$ cat config.mk
export PLATFORM = ihp-sg13g2
export DESIGN_NAME = ovi_issue_sequencer
export DESIGN_NICKNAME = d
export VERILOG_FILES = /design/src/rtl/ovi_seq_pkg.sv /design/src/rtl/ovi_sb_queue.sv /design/src/rtl/ovi_issue_sequencer.sv
export SDC_FILE = /design/constraint.sdc
export NUM_CORES = 1
export LEC_CHECK = 0
export ABC_AREA = 1
export BUFFER_PORTS_ARGS = -buffer_cell sg13g2_buf_2
export CAP_MARGIN = 20
export CORE_ASPECT_RATIO = 0.9
export CORE_MARGIN = 24
export CORE_UTILIZATION = 35
export DETAILED_ROUTE_END_ITERATION = 16
export GPL_TIMING_DRIVEN = 0
export PLACE_DENSITY = 0.66
export SYNTH_ARGS = -nofsm -noshare
export SYNTH_HDL_FRONTEND = slang
export SYNTH_SLANG_ARGS = --single-unit
export TNS_END_PERCENT = 50
$ cat constraint.sdc
create_clock -name clk_i -period 1.7 [get_ports clk_i]
set_clock_uncertainty 0.05 [all_clocks]
set_input_delay 0.34 -clock clk_i [delete_from_list [all_inputs] [get_ports clk_i]]
set_output_delay 0.34 -clock clk_i [all_outputs]
set_load 0.005 [all_outputs]
$ cat src/rtl/ovi_seq_pkg.sv
// Shared types and default sizes for the OVI issue sequencer and its sb-id queue.
package ovi_seq_pkg;

    localparam int SB_WIDTH_DEF    = 5;
    localparam int MAX_CREDITS_DEF = 4;
    localparam int QUEUE_DEPTH_DEF = 8;

    typedef enum logic [1:0] {
        RUN,
        DRAIN,
        DRAINED
    } seq_state_e;

    // One in-flight queue entry at the default id width.
    typedef logic [SB_WIDTH_DEF-1:0] sb_entry_t;

endpackage

$ cat src/rtl/ovi_sb_queue.sv
// Circular sb-id buffer with three pointers: head (oldest not completed),
// disp (oldest undispatched) and wr (next free slot).
module ovi_sb_queue
    import ovi_seq_pkg::*;
#(
    parameter int SB_WIDTH = SB_WIDTH_DEF,
    parameter int DEPTH    = QUEUE_DEPTH_DEF,
    localparam int AW      = $clog2(DEPTH),
    localparam int PW      = $clog2(DEPTH) + 1
) (
    input  logic                clk,
    input  logic                rst_n,
    input  logic                push,
    input  logic [SB_WIDTH-1:0] push_sb,
    input  logic                advance,
    input  logic                flush,
    input  logic                pop,
    output logic [SB_WIDTH-1:0] head_sb,
    output logic [SB_WIDTH-1:0] disp_sb,
    output logic                full,
    output logic                has_undisp,
    output logic                has_disp,
    output logic [PW-1:0]       count,
    output logic [PW-1:0]       count_next
);

    logic [PW-1:0]       head;
    logic [PW-1:0]       disp;
    logic [PW-1:0]       wr;
    logic [PW-1:0]       head_n;
    logic [PW-1:0]       disp_n;
    logic [PW-1:0]       wr_n;
    logic [SB_WIDTH-1:0] mem [DEPTH];

    // A flush rewinds wr to disp and drops any push in the same cycle.
    always_comb begin
        head_n = head;
        disp_n = disp;
        wr_n   = wr;
        if (pop) begin
            head_n = head + PW'(1);
        end
        if (advance) begin
            disp_n = disp + PW'(1);
        end
        if (flush) begin
            wr_n = disp;
        end else if (push) begin
            wr_n = wr + PW'(1);
        end
    end

    always_ff @(posedge clk or negedge rst_n) begin
        if (!rst_n) begin
            head <= '0;
            disp <= '0;
            wr   <= '0;
        end else begin
            head <= head_n;
            disp <= disp_n;
            wr   <= wr_n;
        end
    end

    always_ff @(posedge clk) begin
        if (push && !flush) begin
            mem[wr[AW-1:0]] <= push_sb;
        end
    end

    assign head_sb    = mem[head[AW-1:0]];
    assign disp_sb    = mem[disp[AW-1:0]];
    assign count      = wr - head;
    assign count_next = wr_n - head_n;
    assign full       = (count == PW'(DEPTH));
    assign has_undisp = (disp != wr);
    assign has_disp   = (head != disp);

endmodule

$ cat src/rtl/ovi_issue_sequencer.sv
// Credit-gated OVI issue front end: tracks in-flight sb ids, turns core commit/kill
// decisions into dispatch pulses, retires on completion and supports drain.
module ovi_issue_sequencer
    import ovi_seq_pkg::*;
#(
    parameter int SB_WIDTH    = SB_WIDTH_DEF,
    parameter int INSTR_WIDTH = 32,
    parameter int CSR_WIDTH   = 40,
    parameter int DATA_WIDTH  = 64,
    parameter int MAX_CREDITS = MAX_CREDITS_DEF,
    parameter int QUEUE_DEPTH = QUEUE_DEPTH_DEF,
    localparam int IW         = $clog2(QUEUE_DEPTH) + 1
) (
    input  logic                   clk_i,
    input  logic                   rsn_i,
    input  logic                   req_valid_i,
    output logic                   req_ready_o,
    input  logic [INSTR_WIDTH-1:0] req_instr_i,
    input  logic [SB_WIDTH-1:0]    req_sb_id_i,
    input  logic [CSR_WIDTH-1:0]   req_csr_i,
    input  logic [DATA_WIDTH-1:0]  req_data_i,
    input  logic                   commit_valid_i,
    input  logic                   commit_kill_i,
    input  logic                   drain_i,
    output logic                   drained_o,
    output logic                   issue_valid_o,
    output logic [INSTR_WIDTH-1:0] issue_instr_o,
    output logic [SB_WIDTH-1:0]    issue_sb_id_o,
    output logic [CSR_WIDTH-1:0]   issue_csr_o,
    output logic [DATA_WIDTH-1:0]  issue_data_o,
    input  logic                   issue_credit_i,
    output logic                   dispatch_nxt_sen_o,
    output logic                   dispatch_kill_o,
    output logic [SB_WIDTH-1:0]    dispatch_sb_id_o,
    input  logic                   completed_valid_i,
    input  logic [SB_WIDTH-1:0]    completed_sb_id_i,
    output logic [IW-1:0]          inflight_o,
    output logic                   seq_err_o
);

    localparam int CW = $clog2(MAX_CREDITS + 1);

    seq_state_e          state;
    seq_state_e          state_n;
    logic [CW-1:0]       credits;
    logic                ready_en;
    logic                pending_kill;
    logic [SB_WIDTH-1:0] pending_sb;

    logic                accept;
    logic                commit_ok;
    logic                do_adv;
    logic                do_kill;
    logic                pop_ok;
    logic                any_err;
    logic [SB_WIDTH-1:0] head_sb;
    logic [SB_WIDTH-1:0] disp_sb;
    logic                q_full;
    logic                has_undisp;
    logic                has_disp;
    logic [IW-1:0]       q_count;
    logic [IW-1:0]       q_count_next;

    // ready_en keeps req_ready_o low while in reset and on the first cycle out of it.
    assign req_ready_o = ready_en && (state == RUN) && (credits != '0) && !q_full;
    assign accept      = req_valid_i && req_ready_o;
    assign commit_ok   = commit_valid_i && has_undisp;
    assign do_adv      = commit_ok && !commit_kill_i;
    assign do_kill     = commit_ok && commit_kill_i;
    assign pop_ok      = completed_valid_i && has_disp && (completed_sb_id_i == head_sb);
    assign any_err     = (commit_valid_i && !has_undisp)
                       || (completed_valid_i && !pop_ok)
                       || (issue_credit_i && !accept && (credits == CW'(MAX_CREDITS)));

    ovi_sb_queue #(
        .SB_WIDTH (SB_WIDTH),
        .DEPTH    (QUEUE_DEPTH)
    ) u_queue (
        .clk        (clk_i),
        .rst_n      (rsn_i),
        .push       (accept),
        .push_sb    (req_sb_id_i),
        .advance    (do_adv),
        .flush      (do_kill),
        .pop        (pop_ok),
        .head_sb    (head_sb),
        .disp_sb    (disp_sb),
        .full       (q_full),
        .has_undisp (has_undisp),
        .has_disp   (has_disp),
        .count      (q_count),
        .count_next (q_count_next)
    );

    assign inflight_o = q_count;
    assign drained_o  = (state == DRAINED);

    always_comb begin
        state_n = state;
        case (state)
            RUN: begin
                if (drain_i) begin
                    state_n = DRAIN;
                end
            end
            DRAIN: begin
                if ((q_count_next == '0) && !(do_kill && accept)) begin
                    state_n = DRAINED;
                end
            end
            DRAINED: begin
                if (!drain_i) begin
                    state_n = RUN;
                end
            end
            default: state_n = RUN;
        endcase
    end

    always_ff @(posedge clk_i or negedge rsn_i) begin
        if (!rsn_i) begin
            state    <= RUN;
            ready_en <= 1'b0;
        end else begin
            state    <= state_n;
            ready_en <= 1'b1;
        end
    end

    // A credit arriving at the ceiling with no accept is a VPU protocol error; hold the count.
    always_ff @(posedge clk_i or negedge rsn_i) begin
        if (!rsn_i) begin
            credits <= CW'(MAX_CREDITS);
        end else if (accept && !issue_credit_i) begin
            credits <= credits - CW'(1);
        end else if (!accept && issue_credit_i && (credits != CW'(MAX_CREDITS))) begin
            credits <= credits + CW'(1);
        end
    end

    always_ff @(posedge clk_i or negedge rsn_i) begin
        if (!rsn_i) begin
            seq_err_o <= 1'b0;
        end else if (any_err) begin
            seq_err_o <= 1'b1;
        end
    end

    always_ff @(posedge clk_i or negedge rsn_i) begin
        if (!rsn_i) begin
            issue_valid_o <= 1'b0;
            issue_instr_o <= '0;
            issue_sb_id_o <= '0;
            issue_csr_o   <= '0;
            issue_data_o  <= '0;
        end else begin
            issue_valid_o <= accept;
            if (accept) begin
                issue_instr_o <= req_instr_i;
                issue_sb_id_o <= req_sb_id_i;
                issue_csr_o   <= req_csr_i;
                issue_data_o  <= req_data_i;
            end
        end
    end

    // An instruction accepted alongside a kill is issued but flushed; its kill pulse
    // follows one cycle after the main kill pulse.
    always_ff @(posedge clk_i or negedge rsn_i) begin
        if (!rsn_i) begin
            pending_kill       <= 1'b0;
            pending_sb         <= '0;
            dispatch_nxt_sen_o <= 1'b0;
            dispatch_kill_o    <= 1'b0;
            dispatch_sb_id_o   <= '0;
        end else begin
            pending_kill       <= do_kill && accept;
            pending_sb         <= req_sb_id_i;
            dispatch_nxt_sen_o <= do_adv;
            dispatch_kill_o    <= do_kill || pending_kill;
            if (commit_ok) begin
                dispatch_sb_id_o <= disp_sb;
            end else if (pending_kill) begin
                dispatch_sb_id_o <= pending_sb;
            end else begin
                dispatch_sb_id_o <= '0;
            end
        end
    end

endmodule
Word level (Yosys, flattened, before mapping)
Memories as Yosys holds them, arrays and structs flattened.
Cells that the tools add are included.
- order comparisons: 0
- add/sub/neg operators: 7
- shifts and indexed selects: 0
- eq/ne operators: 11
- bitwise gates (word level): 0
- multiply operators: 0
- multiplexer cells: 13
- reduce and logical (&&, ||, !) cells: 34
- divide/modulo/power cells: 0
- operators with widths (operator ; number):
    $logic_and A1 B1 Y1 ; 18
    $add A4 B1 Y4 const B ; 3
    $mux W4 ; 3
    $mux W5 ; 2
    $logic_not A1 Y1 ; 8
    $ne A4 B4 Y1 ; 2
    $sub A4 B4 Y4 ; 2
    $mux W2 ; 3
    $mux W3 ; 2
    $ne A2 B2 Y1 const B ; 3
    $pmux W2 S3 ; 1
    $eq A5 B5 Y1 ; 1
    $eq A4 B4 Y1 const B ; 1
    $logic_not A4 Y1 ; 1
    $add A3 B1 Y3 const B ; 1
    $eq A3 B3 Y1 const B ; 1
    $logic_or A1 B1 Y1 ; 3
    $ne A3 B3 Y1 const B ; 1
    $reduce_and A3 Y1 ; 1
    $reduce_bool A3 Y1 ; 1
    $sub A3 B1 Y3 const B ; 1
    $eq A2 B1 Y1 const B ; 1
    $eq A2 B2 Y1 const B ; 1
    $logic_not A2 Y1 ; 1
    other kinds (2) ; 3
- RAM bits: 40
- bits in read-only memories: 0
- memories: 1
- register bits after elaboration: 174
- latch bits: 0
- word-level logic and storage cells: 83
- memories (memory ; words ; bits a word ; read ports ; clocked after Yosys merged registers in ; wr ports ; RTL line ; RTL):
    u_queue.mem ; 8 ; 5 ; 2 ; 0 ; 1 ; ovi_sb_queue.sv:33 ; logic [SB_WIDTH-1:0] mem [DEPTH];

Longest topological paths before layout
Gate-level depths: netlist of run 1.
- word-level depth: 12
- mapped depth: 21

Cells and area by module
Synthesis of run 1 repeated with hierarchy kept, for this count alone.
- cell total of the unflattened synthesis: 789
- area total of the unflattened synthesis: 17339.8 sq um
- modules (own cells, without submodules) (module ; cells an instance ; times used ; area each (sq um) ; seq. area each (sq um)):
    ovi_issue_sequencer ; 414 ; 1 ; 11893.4 ; 7936.2
    ovi_sb_queue ; 375 ; 1 ; 5446.5 ; 2547.4

Worst setup path before layout of run 1
Ideal clock, no wire load.
- kind: register to register
- from: register u_queue.head[0]
- to: register state[0]
- arrival time: 1404 ps
- cell stages (with the launch flop): 19
- path buffers: 3
- setup time: 118 ps
- data required time: 1532 ps
- slack: 128 ps
- cells stage by stage: dfrbpq_1 buf_16 buf_16 buf_16 xor2_1 nor3_1 nor2b_1 nor2b_1 nand2_1 nor2_2 nand3_1 nand2_1 nand2_2 nand2_1 nand2_1 nor2_2 nand3_1 nand2_1 nand2_2
- RTL lines (item ; RTL line ; RTL):
    start, declared ; ovi_sb_queue.sv:27 ; logic [PW-1:0] head;
    start signal, assigned ; ovi_sb_queue.sv:59 ; head <= head_n;
    $mem_v2 Z8 W5 / $ne A4 B4 Y1 (equally long branches) ; - ;
    $eq A5 B5 Y1 / $logic_and A1 B1 Y1 (equally long branches) ; ovi_issue_sequencer.sv:70 ; assign pop_ok = completed_valid_i && has_disp && (completed_sb_id_i == head_sb);
    $logic_and A1 B1 Y1 ; ovi_issue_sequencer.sv:70 ;
    $mux W4 (*) ; ovi_sb_queue.sv:40 ; if (pop) begin
    net u_queue.head_n[2] ; ovi_sb_queue.sv:30 ; logic [PW-1:0] head_n;
    $sub A4 B4 Y4 (*) ; ovi_sb_queue.sv:74 ; assign count_next = wr_n - head_n;
    $logic_not A4 Y1 (*) ; ovi_issue_sequencer.sv:107 ; if ((q_count_next == '0) && !(do_kill && accept)) begin
    $logic_and A1 B1 Y1 (*) ; ovi_issue_sequencer.sv:107 ;
    $ne A2 B2 Y1 (no line) (*) ; - ;
    $reduce_and A3 Y1 (no line) (*) ; - ;
    end signal, assigned ; ovi_issue_sequencer.sv:125 ; state <= state_n;
    end, declared ; ovi_issue_sequencer.sv:43 ; seq_state_e state;
The timed path passes the listed nets; every way through them passes the cells marked *.
A chain may end at the register's enable or synchronous reset.

Worst setup path after layout of run 1
Same ends and word-level chain as after synthesis.

==> summary by stage, run 1 <==
Layout
In the layout the commonest cells are buf_2, dfrbpq_1, mux2_1. The final cell count without fillers is 1363. The total number of nets in the final design is 1517. Of the cells placed in the final design, the portion with a size suffix greater than 1 is 0.363.

The antenna diode count is 0. Once layout is complete, the utilization of the core stands at 0.493. Leaving out fill and tap cells, the most frequent cell in the layout is buf_2. The synthesis-to-finish area growth is 37.8%.

Synth
For this run, the number of Yosys warnings is 1. The most used flip-flop cell after synthesis is dfrbpq_1. The sequential-to-total area share from yosys stat is 0.599.

The synthesis-stage register bit count is 214. Counting distinct cell types in the post-synthesis netlist gives 30. The area of the mapped netlist is 17500 um^2.

The number of cells produced by synthesis is 859. After synthesis, the mean cell area works out to 20.4 um^2.

Floorplan
The die is 260 um tall. The number of tapcells is 0. The die outline area is 73800 um^2.

The core region area is 49000 um^2. Pin placement for this block handled 310 I/O pins. The floorplan has 55 rows. The starting density of the core is 0.357. The die extent in x is 284 um.

Setup path
The class of the most critical setup path is flip-flop to flip-flop. The critical path goes through buf_16 > buf_16 > buf_16 > buf_16 > buf_16 > nand2_2 > nand3_1 > nand3_1 > nand2_2 > xnor2_1 > nor2_2 > nand3_1 > nand2_1 > nand2_2 > nand2_2 > nand3_1 > nor2_2 > nand3_1 > nand2_1 > nand2_2. The slowest cell on the critical path is dfrbpq_2. At the worst endpoint, the arrival time is 2.20 ns.

The critical path startpoint category is a flip-flop. The largest driver fanout on the critical path is 8. At the worst endpoint, the required time is 1.84 ns. The maximum single-stage delay on the critical path is 0.19 ns. The worst register-to-register path begins at u_queue.head[0]. STA classifies the critical path endpoint as a flip-flop. The endpoint identified for the worst register-to-register timing path is state[0]. Measured in cells, the most critical reg-to-reg path has a length of 20. Setup slack on the worst reg-to-reg path comes out at -0.36 ns.

Place
The placer congestion estimate is 0.571. The sum of net half-perimeters after detailed placement is 38300 um. The number of buffers added on ports is 309. The placed instance count is 1282.

Timing
The max-slew violation count is 0. In the final timing run, aggregate negative setup slack is -1.76 ns. The final setup slack of the worst path is -0.361 ns. The final hold violation count is 0.

The clock period minus worst slack is 2.06 ns. The number of max-fanout violations in the final report is 0. The setup violation total in the final timing report is 33. The worst slew margin relative to its limit is 0.895. Setup repair after global routing could not meet its margin everywhere. Static timing analysis puts the maximum clock frequency at 485 MHz. The portion of the clock cycle consumed by the worst path in the final layout is 1.21. At the pin with the least slew margin, the transition time is 0.263 ns.

Clocking
The cell chosen for the clock root is buf_8. The number of sinks on the clock net is 214. The number of clock buffers added by TritonCTS is 32. Counting along the longest clock path gives a buffer depth of 3. The CTS H-tree depth is 2. TritonCTS built the clock tree. Clock latency on the worst-skew pair, taken at its later pin, is 0.31 ns. The clock-pin transition on the worst setup and hold timing paths is 0.03 ns.

Detailed routing
The routed design has 47500 um of wire. The number of violations reported at the end of detailed-routing iteration 0 is 404. The length of the first detailed-routing pass in iterations is 4.

The DRC violation count after routing is 0. After detailed routing, the Metal3 layer carries 19900 um of wire. After detailed routing, the average wire length per cell comes to 34.8 um.

The average vias per placed instance is 5.79. The Metal2 layer wirelength in the final routing is 26600 um. The detail route stage leaves a number of antenna-violating nets equal to 0. The vias after detailed routing is 7896.

The routed design uses 907 um of Metal4 wire.

Status
The run finished, with violations left. The final reports fail on setup timing.

Power
The design draws 0.0218 W. The maximum vdd ir drop is 13.6 mV. The leakage power summed over all cells is 1750 nW. In this run the power density over the cells is 902 nW/um^2.

Min path
The sink of the worst hold path is pending_sb[0]. The class of the tightest hold or removal check is input port to flip-flop. The beginning of the worst hold path is req_sb_id_i[0]. The number of instances on the worst hold path is 1.

GRT
The combined global-route utilization of all metal layers is 0.0816. The global-route wire length before repair is 68000 um. The final global-route overflow total is 0. The number of antenna violations at the first check in global routing is 0. Entering global routing, the biggest net connects 9 pins.

The via count of the first global-routing pass was 8436.

Flow run
The number of max-cap violations is 0.
state kept, by name, indices dropped and copies added, names as in the netlist, 2 cells and up:
signal,cells
u_queue.wr,4
u_queue.head,4
state,2
pending_sb,5
u_queue.disp,4
issue_csr_o,40
dispatch_sb_id_o,5
issue_sb_id_o,5
issue_data_o,64
issue_instr_o,32
credits,3
u_queue.mem,40
cell type report:
class / count / area (um^2)
Timing Repair Buffer: 431 / 4450
Inverter: 58 / 367
Fill cell: 2759 / 24900
Clock buffer: 33 / 1390
Multi-Input combinational cell: 543 / 6140
Buffer: 42 / 994
Sequential cell: 214 / 10500
Clock inverter: 1 / 7.26
Tie cell: 41 / 298
power breakdown:
group | total (W) | internal (W) | switching, W
Clock | 0.00405 | 0.00260 | 0.00145
Sequential | 0.0107 | 0.00991 | 0.000825
Combinational | 0.00699 | 0.00383 | 0.00316
Total | 0.0218 | 0.0163 | 0.00544
critical path, delay by kind of cell (launching register included):
kind,cells,cell delay [ns]
buf+inv,5,0.36
xor+xnor,1,0.12
flops,1,0.19
simple gates,14,1.20
per-layer routing:
| metal | up-vias | GRT usage | part of all wire |
|---|---|---|---|
| Metal1 | 4019 | - | - |
| Metal2 | 3737 | 0.209 | 0.56 |
| Metal3 | 138 | 0.125 | 0.42 |
| Metal4 | 2 | 0 | 0.019 |
| Metal5 | - | 0 | 0 |
Yosys cell counts (5+ instances only):
cell	count	area, um^2
a21oi_1	30	272
buf_1	15	109
buf_2	15	136
buf_8	5	118
dfrbpq_1	214	10500
inv_1	49	267
mux2_1	136	2470
nand2_1	144	1050
nand2_2	16	174
nand2b_1	11	99.8
nand3_1	51	463
nand4_1	6	65.3
nor2_1	30	218
nor2_2	8	87.1
nor2b_1	9	81.6
o21ai_1	67	608
xnor2_1	15	218
xor2_1	6	87.1
how the worst max path moves through the flow:
stage / slack [ns] / start / end / cells past startpoint
after floorplan: 0.13 / u_queue.head[0] / state[0] / 18
after global placement: -1.16 / rsn_i / u_queue.head[3] / 1
after detailed placement: -1.26 / u_queue.head[2] / issue_data_o[19] / 17
after CTS: -0.31 / u_queue.head[0] / state[0] / 20
after global routing: -0.49 / u_queue.head[0] / state[0] / 21
final: -0.36 / u_queue.head[0] / state[0] / 20
what timing repair did:
action	CTS	global route
setup buffers	38	19
resized for setup	152	30
endpoints found under the hold margin	0	0
pin swaps	32	30
hold buffers	0	0
setup endpoints to repair	209	188
stage by stage:
step	cell area, um^2	hold WS, ns	worst slack (ns)
2_1_floorplan	17800	0.213	0.128
3_3_place_gp	20600	0.227	-1.16
3_5_place_dp	21100	0.230	-1.26
4_1_cts	23900	0.0567	-0.310
5_1_grt	24100	0.0440	-0.491
6_report	24100	0.0784	-0.361
cell families after synthesis:
logic type,after synthesis,synth area share
and+or+nand+nor,282,0.132
DFF,214,0.599
muxes,136,0.141
AOI/OAI and AO/OA,104,0.0554
buffers and inverters,101,0.0548
xor gates and xnor gates,21,0.0174
other,1,0.000415
Power figures use the tool's default switching activity.
==> run 2: changes to the inputs <==
Settings changed: ABC_AREA 1 to 0, PLACE_DENSITY 0.66 to 0.67.
==> summary by stage, run 2 <==
Setup path
The path depth of the worst reg2reg path was 13 (-35%). The critical path required time is 1.81 ns (-0.03 ns). STA classifies the critical path endpoint as a flip-flop. The arrival time at the worst endpoint came to 2.22 ns (+0.02 ns).

The critical path startpoint category is a flip-flop. The capture point of the worst reg-to-reg path is state[0]. The most numerous cell type found on the critical path is buf_16. Walking the worst path, the cells encountered are buf_8 > buf_16 > buf_16 > buf_16 > mux2_1 > mux4_1 > xnor2_1 > nand2_2 > nor4_2 > xor2_1 > xor2_1 > nor3_2 > a221oi_1. The class of the most critical setup path is flip-flop to flip-flop. The register-to-register path setup slack is -0.41 ns (-0.05 ns).

The slowest cell on the critical path is xor2_1. The startpoint identified for the worst register-to-register timing path is u_queue.head[0]. The largest driver fanout on the critical path came to 7 (-1). The maximum single-stage delay on the critical path is 0.23 ns (+0.04 ns).

Floorplan
The core region area is 47100 um^2 (-3.8%). The number of placement rows came to 54 (-1.8%). The starting density of the core is 0.357 (about the same).

The number of top-level pins was 310 (unchanged). The die height is 256 um (-1.6%). The number of tapcells came to 0 (unchanged).

The die extent in x was 279 um (-1.6%). The die outline area was 71500 um^2 (-3.2%).

Power
The internal power was 0.0160 W (-2.3%). The leakage power summed over all cells is 1700 nW (-2.8%). The sequential power share came to 0.514 (+0.021). The cell area power density is 886 nW/um^2 (-1.9%). The share of power burned in the clock network was 0.198 (+0.012). The combinational share of power is 0.287 (-0.034).

The post-route total power is 0.0205 W (-5.9%). The maximum vdd ir drop is 10.9 mV (-20%). The share of total power consumed by net switching was 0.221 (-0.0285). The reported net switching power is 0.00453 W (-17%).

Synth
The synthesis-stage register bit count is 214 (unchanged). The mux share of post-synthesis cell area was 0.252 (+0.111). The mean instance size in the synthesized netlist is 26.8 um^2 (+32%). By count the netlist is led by dfrbpq_1, mux2_1, xnor2_1.

The sequential-to-total area share from yosys stat is 0.623 (+0.0243). The proportion of netlist area held by the largest area contributor is 0.623 (+0.0243). The parity-gate share of the synthesized area counting xor and xnor cells was 0.0345 (+0.0171). The number of synthesis warnings was 1 (unchanged).

The combinational family with the most area after synthesis is multiplexers. The number of cells produced by synthesis is 627 (-27%). The post-synthesis simple-gate area fraction is 0.0402 (-0.0920). Among all flip-flop cells after synthesis, the most frequent one is dfrbpq_1. The area of the mapped netlist came to 16800 um^2 (-3.9%). The post-synthesis compound-gate area fraction is 0.0174 (-0.0381). The number of distinct library cells after synthesis was 37 (+23%). The largest area contributor in the netlist is dfrbpq_1. The cell with the most instances after synthesis is dfrbpq_1. By area the synthesized netlist is led by dfrbpq_1, mux2_1, mux4_1, xnor2_1, buf_1.

Detailed routing
The DRC violation count after routing is 0 (unchanged). The number of violations reported at the end of detailed-routing iteration 0 is 241 (-40%). The number of nets with antenna violations after detailed routing is 0 (unchanged). The average wire per standard cell is 38.4 um (+10%). The wire length after detailed routing came to 43000 um (-9.4%). The vias after detailed routing is 6530 (-17%). The length of the first detailed-routing pass in iterations is 4 (unchanged). The average vias per placed instance is 5.84 (+0.73%).

Timing
The transition time at the pin with the least slew margin is 0.335 ns (+0.0717 ns). The final hold violation count is 0 (unchanged). The setup violation total in the final timing report is 93 (+180%).

Setup repair after global routing could not meet its margin everywhere. The maximum clock frequency was 475 MHz (-2.1%). The clock period minus worst slack is 2.11 ns (+0.0450 ns). The number of max-fanout violations in the final report is 0 (unchanged). The worst slew margin relative to its limit is 0.866 (-0.0286).

The max-slew violation count is 0 (unchanged). The final setup slack of the worst path came to -0.406 ns (-0.0450 ns). The worst slack on hold paths came to 0.0811 ns (+0.00276 ns). The portion of the clock cycle consumed by the worst path in the final layout was 1.24 (+0.0265).

Flow run
The number of max-cap violations is 0 (unchanged).

GRT
The maximum number of pins on one net before global-route repair is 9 (unchanged). The global-route wire length before repair is 59800 um (-12%). The via count of the first global-routing pass is 7138 (-15%).

The number of antenna violations at the first check in global routing is 0 (unchanged). The combined global-route utilization of all metal layers is 0.0751 (-0.00652). The final global-route overflow total is 0 (unchanged).

Layout
The library cell used most frequently in the layout, excluding fill and tap cells, is buf_2. The flip-flop count of the largest register after layout was 64 (unchanged). The total number of nets in the final design is 1273 (-16%). The share of layout cells above drive strength 1 came to 0.388 (+0.0247). The antenna diode count is 0 (unchanged). issue_data_o holds more flip-flops than any other register. The synthesis-to-finish area growth is 37.6%. The top cell types in the final layout, fill and taps aside, are buf_2, dfrbpq_1, mux2_1.

Clocking
TritonCTS built the clock tree. The cell chosen for the clock root is buf_8. The CTS H-tree depth was 2 (unchanged).

The insertion delay of the later-clocked pin in the worst-skew pair was 0.30 ns (about the same). The number of sinks on the clock net was 214 (unchanged). The clock-pin transition on the worst setup and hold timing paths was 0.03 ns (about the same).

The TritonCTS buffer count is 32 (unchanged). The number of buffers on the longest clock path came to 3 (unchanged).

Min path
The worst hold path begins at req_sb_id_i[0]. The sink of the worst hold path is pending_sb[0]. The class of the tightest hold or removal check is input port to flip-flop.

The number of instances on the worst hold path was 1 (unchanged).

Place
The sum of net half-perimeters after detailed placement came to 34100 um (-11%). The number of buffers added on ports is 309 (unchanged). The post-placement worst setup slack is -1.16 ns (+0.100 ns). The placer congestion estimate was 0.608 (+6.5%).

Status
The checks that failed: setup timing. The run finished, with violations left.
[run 2: cell types whose count changed after synthesis, moves of 15 or more]
cell / before / now
nand3_1: 51 / 11
nand2_1: 144 / 8
o21ai_1: 67 / 11
inv_1: 49 / 12
a21oi_1: 30 / 11
mux4_1: 0 / 15
nand2_2: 16 / 1
mux2_1: 136 / 202
nor2_1: 30 / 9
[run 2: cell families (layout without fill, tap and decap cells)]
family	Yosys count	count (layout)
other	1	41
AND/OR/NAND/NOR	68	68
multiplexers	217	217
AO/OA/AOI/OAI	29	29
XOR/XNOR	40	40
flip-flops	214	214
buffers and inverters	58	510
[run 2: layout make-up]
cell class	instances	area, um^2
fillers	2566	24000
flip-flops and latches	214	10500
multi-input cells	354	5840
repair buffers	419	4290
clock buffers	33	1390
plain buffers	44	771
tie cells	41	298
inverters	13	76.2
clock inverters	1	7.26
[run 2: metal layers]
| metal | routed length [um] | vias up | GRT usage |
|---|---|---|---|
| Metal1 | - | 3362 | - |
| Metal2 | 21400 | 3123 | 0.169 |
| Metal3 | 21300 | 45 | 0.134 |
| Metal4 | 291 | 0 | 0 |
| Metal5 | 0 | - | 0 |
[run 2: critical path, delay by kind of cell, from the launching register on]
family,cells,cell delay [ns]
flip-flops,1,0.20
AND/OR/NAND/NOR,3,0.34
buffers and inverters,4,0.29
AO/OA/AOI/OAI,1,0.14
XOR/XNOR,3,0.59
multiplexers,2,0.36
[run 2: what timing repair did]
item | 4_1_cts | 5_1_grt
gates resized for setup | 97 | 36
pin swaps | 23 | 21
setup buffers | 28 | 22
hold buffers | 0 | 0
setup endpoints to repair | 197 | 170
[run 2: per-stage QoR]
| stage | instance area [um^2] | std cells | TNS (ns) | utilization |
|---|---|---|---|---|
| after floorplan | 17100 | 667 | -0.0530 | - |
| after detailed placement | 20400 | 1039 | -131.41 | 0.433 |
| after global routing | 23200 | 1119 | -18.03 | 0.491 |
| after CTS | 22700 | 1101 | -4.40 | 0.482 |
| final | 23200 | 1119 | -5.43 | 0.491 |
| after global placement | 19900 | 976 | -214.36 | 0.423 |
[run 2: worst max-delay path by stage]
stage                               start         endpoint  slack [ns]  cells after the start
after floorplan           u_queue.head[0]         state[0]       -0.03                     11
after global placement              rsn_i  issue_csr_o[32]       -1.08                      1
after detailed placement    u_queue.wr[2]  issue_csr_o[26]       -1.16                     14
after CTS                 u_queue.head[0]         state[1]       -0.42                     14
after global routing      u_queue.head[0]         state[0]       -0.52                     14
final                     u_queue.head[0]         state[0]       -0.41                     13
[run 2: power by group through the flow]
stage | Combinational (W) | Sequential (W) | Clock, W
after floorplan | 0.00288 | 0.0105 | 0
after global placement | 0.00521 | 0.0105 | 0
after detailed placement | 0.00531 | 0.0106 | 0
after CTS | 0.00581 | 0.0105 | 0.00409
after global routing | 0.00635 | 0.0107 | 0.00428
final | 0.00589 | 0.0105 | 0.00406
==> run 3: changes to the inputs <==
Settings changed: CTS_BUF_LIST set to sg13g2_buf_2.
==> summary by stage, run 3 (synthesized netlist as in run 2, its figures left out) <==
Status
The flow ran to the end, but the final reports show violations. The checks that failed: setup timing.

Flow run
The number of max-cap violations is 0 (unchanged).

Layout
The end-of-flow core utilization is 0.536 (+0.0449). Leaving out fill and tap cells, the most frequent cells in the layout are buf_2, dfrbpq_1, mux2_1. The final cell count without fillers is 1331 (+19%).

The share of layout cells above drive strength 1 was 0.364 (-0.0235). The most common cell after layout, fill and taps aside is buf_2. The synthesis-to-finish area growth is 50.2%. issue_data_o holds more flip-flops than any other register. The flip-flop count of the largest register after layout is 64 (unchanged). The antenna diode count was 0 (unchanged).

The design area is 25300 um^2 (+9.1%). The total number of nets in the final design was 1448 (+14%). The fill cell instance count of the final layout is 2360 (-8.0%).

Min path
The class of the tightest hold or removal check is input port to flip-flop.

Detailed routing
The average wire per standard cell came to 37.0 um (-3.9%). The length of the first detailed-routing pass in iterations is 4 (unchanged). The number of nets with antenna violations after detailed routing came to 0 (unchanged).

The average vias per placed instance is 5.63 (-3.5%). The number of violations reported at the end of detailed-routing iteration 0 is 441 (+83%). The wire length after detailed routing is 49200 um (+14%).

The vias after detailed routing is 7497 (+15%). The DRC violation count after routing was 0 (unchanged).

Place
The sum of net half-perimeters after detailed placement is 34100 um (unchanged). The number of buffers added on ports is 309 (unchanged). The placer congestion estimate is 0.608 (unchanged). The placed instance count is 1039 (unchanged).

The placed standard-cell area is 20400 um^2 (unchanged).

Setup path
The largest driver fanout on the critical path is 8 (+1). The buffer and inverter count on the worst path is 5 (+1). The maximum single-stage delay on the critical path came to 0.22 ns (about the same).

The signal on the critical path passes through buf_8 > buf_16 > buf_2 > buf_16 > buf_16 > mux2_1 > mux4_1 > xnor2_1 > nand2_2 > nor4_2 > xor2_1 > xor2_1 > nor4_2 > a21o_1. The critical path's top delay family is XOR/XNOR gates. The critical path required time is 1.99 ns (+0.18 ns).

STA classifies the critical path startpoint as a flip-flop. The arrival time at the worst endpoint came to 2.41 ns (+0.19 ns). The sort of element at the end of the critical path is a flip-flop. The worst setup path is of the flip-flop to flip-flop kind.

The slowest cell on the critical path is xor2_1. The critical path's most frequent cell is buf_16.

Power
The internal power is 0.0144 W (-9.6%). The cell area power density is 757 nW/um^2 (-14%). The leakage power summed over all cells is 1620 nW (-4.9%). The combinational share of power is 0.333 (+0.046). The share of total power consumed by net switching is 0.245 (+0.0241). The sequential power share is 0.552 (+0.038). The maximum vdd ir drop is 5.92 mV (-46%).

The reported net switching power is 0.00469 W (+3.5%). The share of power burned in the clock network is 0.114 (-0.084).

Timing
The clock period minus worst slack is 2.12 ns (+0.0149 ns). Setup repair after global routing could not meet its margin everywhere. The transition time at the pin with the least slew margin is 0.309 ns (-0.0262 ns). The worst slew margin relative to its limit is 0.877 (+0.0105).

The final setup slack of the worst path was -0.421 ns (-0.0149 ns). The max-slew violation count is 0 (unchanged). The setup TNS was -3.52 ns (+1.92 ns). The portion of the clock cycle consumed by the worst path in the final layout came to 1.25 (+0.00874).

The number of max-fanout violations in the final report is 0 (unchanged). The final hold violation count is 0 (unchanged). The maximum clock frequency is 471 MHz (-0.70%). The setup violation total in the final timing report is 78 (-16%).

Floorplan
The number of tapcells came to 0 (unchanged). The die height is 256 um (unchanged). The die outline area is 71500 um^2 (unchanged). The die extent in x is 279 um (unchanged). The number of placement rows is 54 (unchanged). The core region area was 47100 um^2 (unchanged). The number of top-level pins is 310 (unchanged). The starting density of the core is 0.357 (unchanged).

GRT
The via count of the first global-routing pass is 7388 (+3.5%). The maximum number of pins on one net before global-route repair was 9 (unchanged). The final global-route overflow total is 0 (unchanged). The combined global-route utilization of all metal layers came to 0.0768 (+0.00168). The global-route wire length before repair is 61000 um (+1.9%). The number of antenna violations at the first check in global routing is 1 (+1).

Clocking
Clock tree synthesis selected as its root buffer the cell buf_2. TritonCTS built the clock tree. The CTS H-tree depth is 3 (+1). The insertion delay of the later-clocked pin in the worst-skew pair came to 0.45 ns (+0.15 ns). The TritonCTS buffer count is 60 (+88%). The clock-pin transition on the worst setup and hold timing paths was 0.06 ns (+0.03 ns). The number of buffers on the longest clock path is 3 (unchanged). The number of sinks on the clock net was 214 (unchanged).
run 3: changes by cell type in the layout (fill, tap and decap cells not counted), moves of 4 or more:
cell | previous run | this run
buf_16 | 40 | 22
inv_2 | 1 | 5
buf_2 | 322 | 394
inv_1 | 12 | 40
buf_4 | 10 | 6
dlygate4sd3_1 | 0 | 142
buf_8 | 41 | 36
buf_1 | 83 | 75
run 3: layout make-up:
| class | count | area (um^2) | share of cell area |
|---|---|---|---|
| plain buffers | 44 | 876 | 0.0347 |
| multi-input cells | 354 | 5840 | 0.231 |
| repair buffers | 566 | 6910 | 0.273 |
| tie cells | 41 | 298 | 0.0118 |
| clock buffers | 65 | 590 | 0.0233 |
| flip-flops and latches | 214 | 10500 | 0.415 |
| clock inverters | 34 | 200 | 0.00790 |
| inverters | 13 | 76.2 | 0.00302 |
run 3: final timing paths:
kind / endpoint / cells past startpoint / slack (ns) / from
min in group asynchronous: issue_data_o[45] / 3 / 0.35 / rsn_i
setup / recovery: state[1] / 14 / -0.42 / u_queue.head[0]
hold reg to reg: dispatch_sb_id_o[3] / 2 / 0.23 / pending_sb[3]
max in group asynchronous: issue_data_o[27] / 5 / 0.56 / rsn_i
hold / removal: dispatch_nxt_sen_o / 2 / 0.07 / commit_kill_i
setup reg to reg: state[1] / 14 / -0.42 / u_queue.head[0]
run 3: per-layer routing:
| layer | vias up | wire length (um) | GRT usage |
|---|---|---|---|
| Metal1 | 3737 | - | - |
| Metal4 | 6 | 1040 | 0 |
| Metal5 | - | 55 | 0 |
| Metal2 | 3623 | 25300 | 0.171 |
| Metal3 | 131 | 22800 | 0.139 |
run 3: power by group through the flow:
stage,registers (W),clock network [W],logic [W]
final,0.0106,0.00219,0.00638
after floorplan,0.0105,0,0.00288
after detailed placement,0.0106,0,0.00531
after global routing,0.0107,0.00243,0.00683
after CTS,0.0105,0.00216,0.00593
after global placement,0.0105,0,0.00521
run 3: repair_timing:
item                       CTS  global route
hold endpoints to repair    16           126
gates resized for setup    107            59
setup buffers               28            35
pin swaps                   25            21
hold buffers                16           126
setup endpoints to repair  197           172
run 3: worst reg2reg max path: stages (launching register included):
cell and delay [ns]:
dfrbpq_2 0.21, buf_8 0.08, buf_16 0.07, buf_2 0.09, buf_16 0.08, buf_16 0.07
mux2_1 0.15, mux4_1 0.19, xnor2_1 0.10, nand2_2 0.09, nor4_2 0.14, xor2_1 0.22
xor2_1 0.20, nor4_2 0.16, a21o_1 0.13
run 3: stage by stage:
step	total power (W)	hold slack (ns)	setup WS [ns]
finish	0.0191	0.0666	-0.421
global route	0.0200	0.00723	-0.542
CTS	0.0186	0.000721	-0.416
detailed placement	0.0159	0.222	-1.16
global placement	0.0157	0.216	-1.08
floorplan	0.0133	0.201	-0.0278
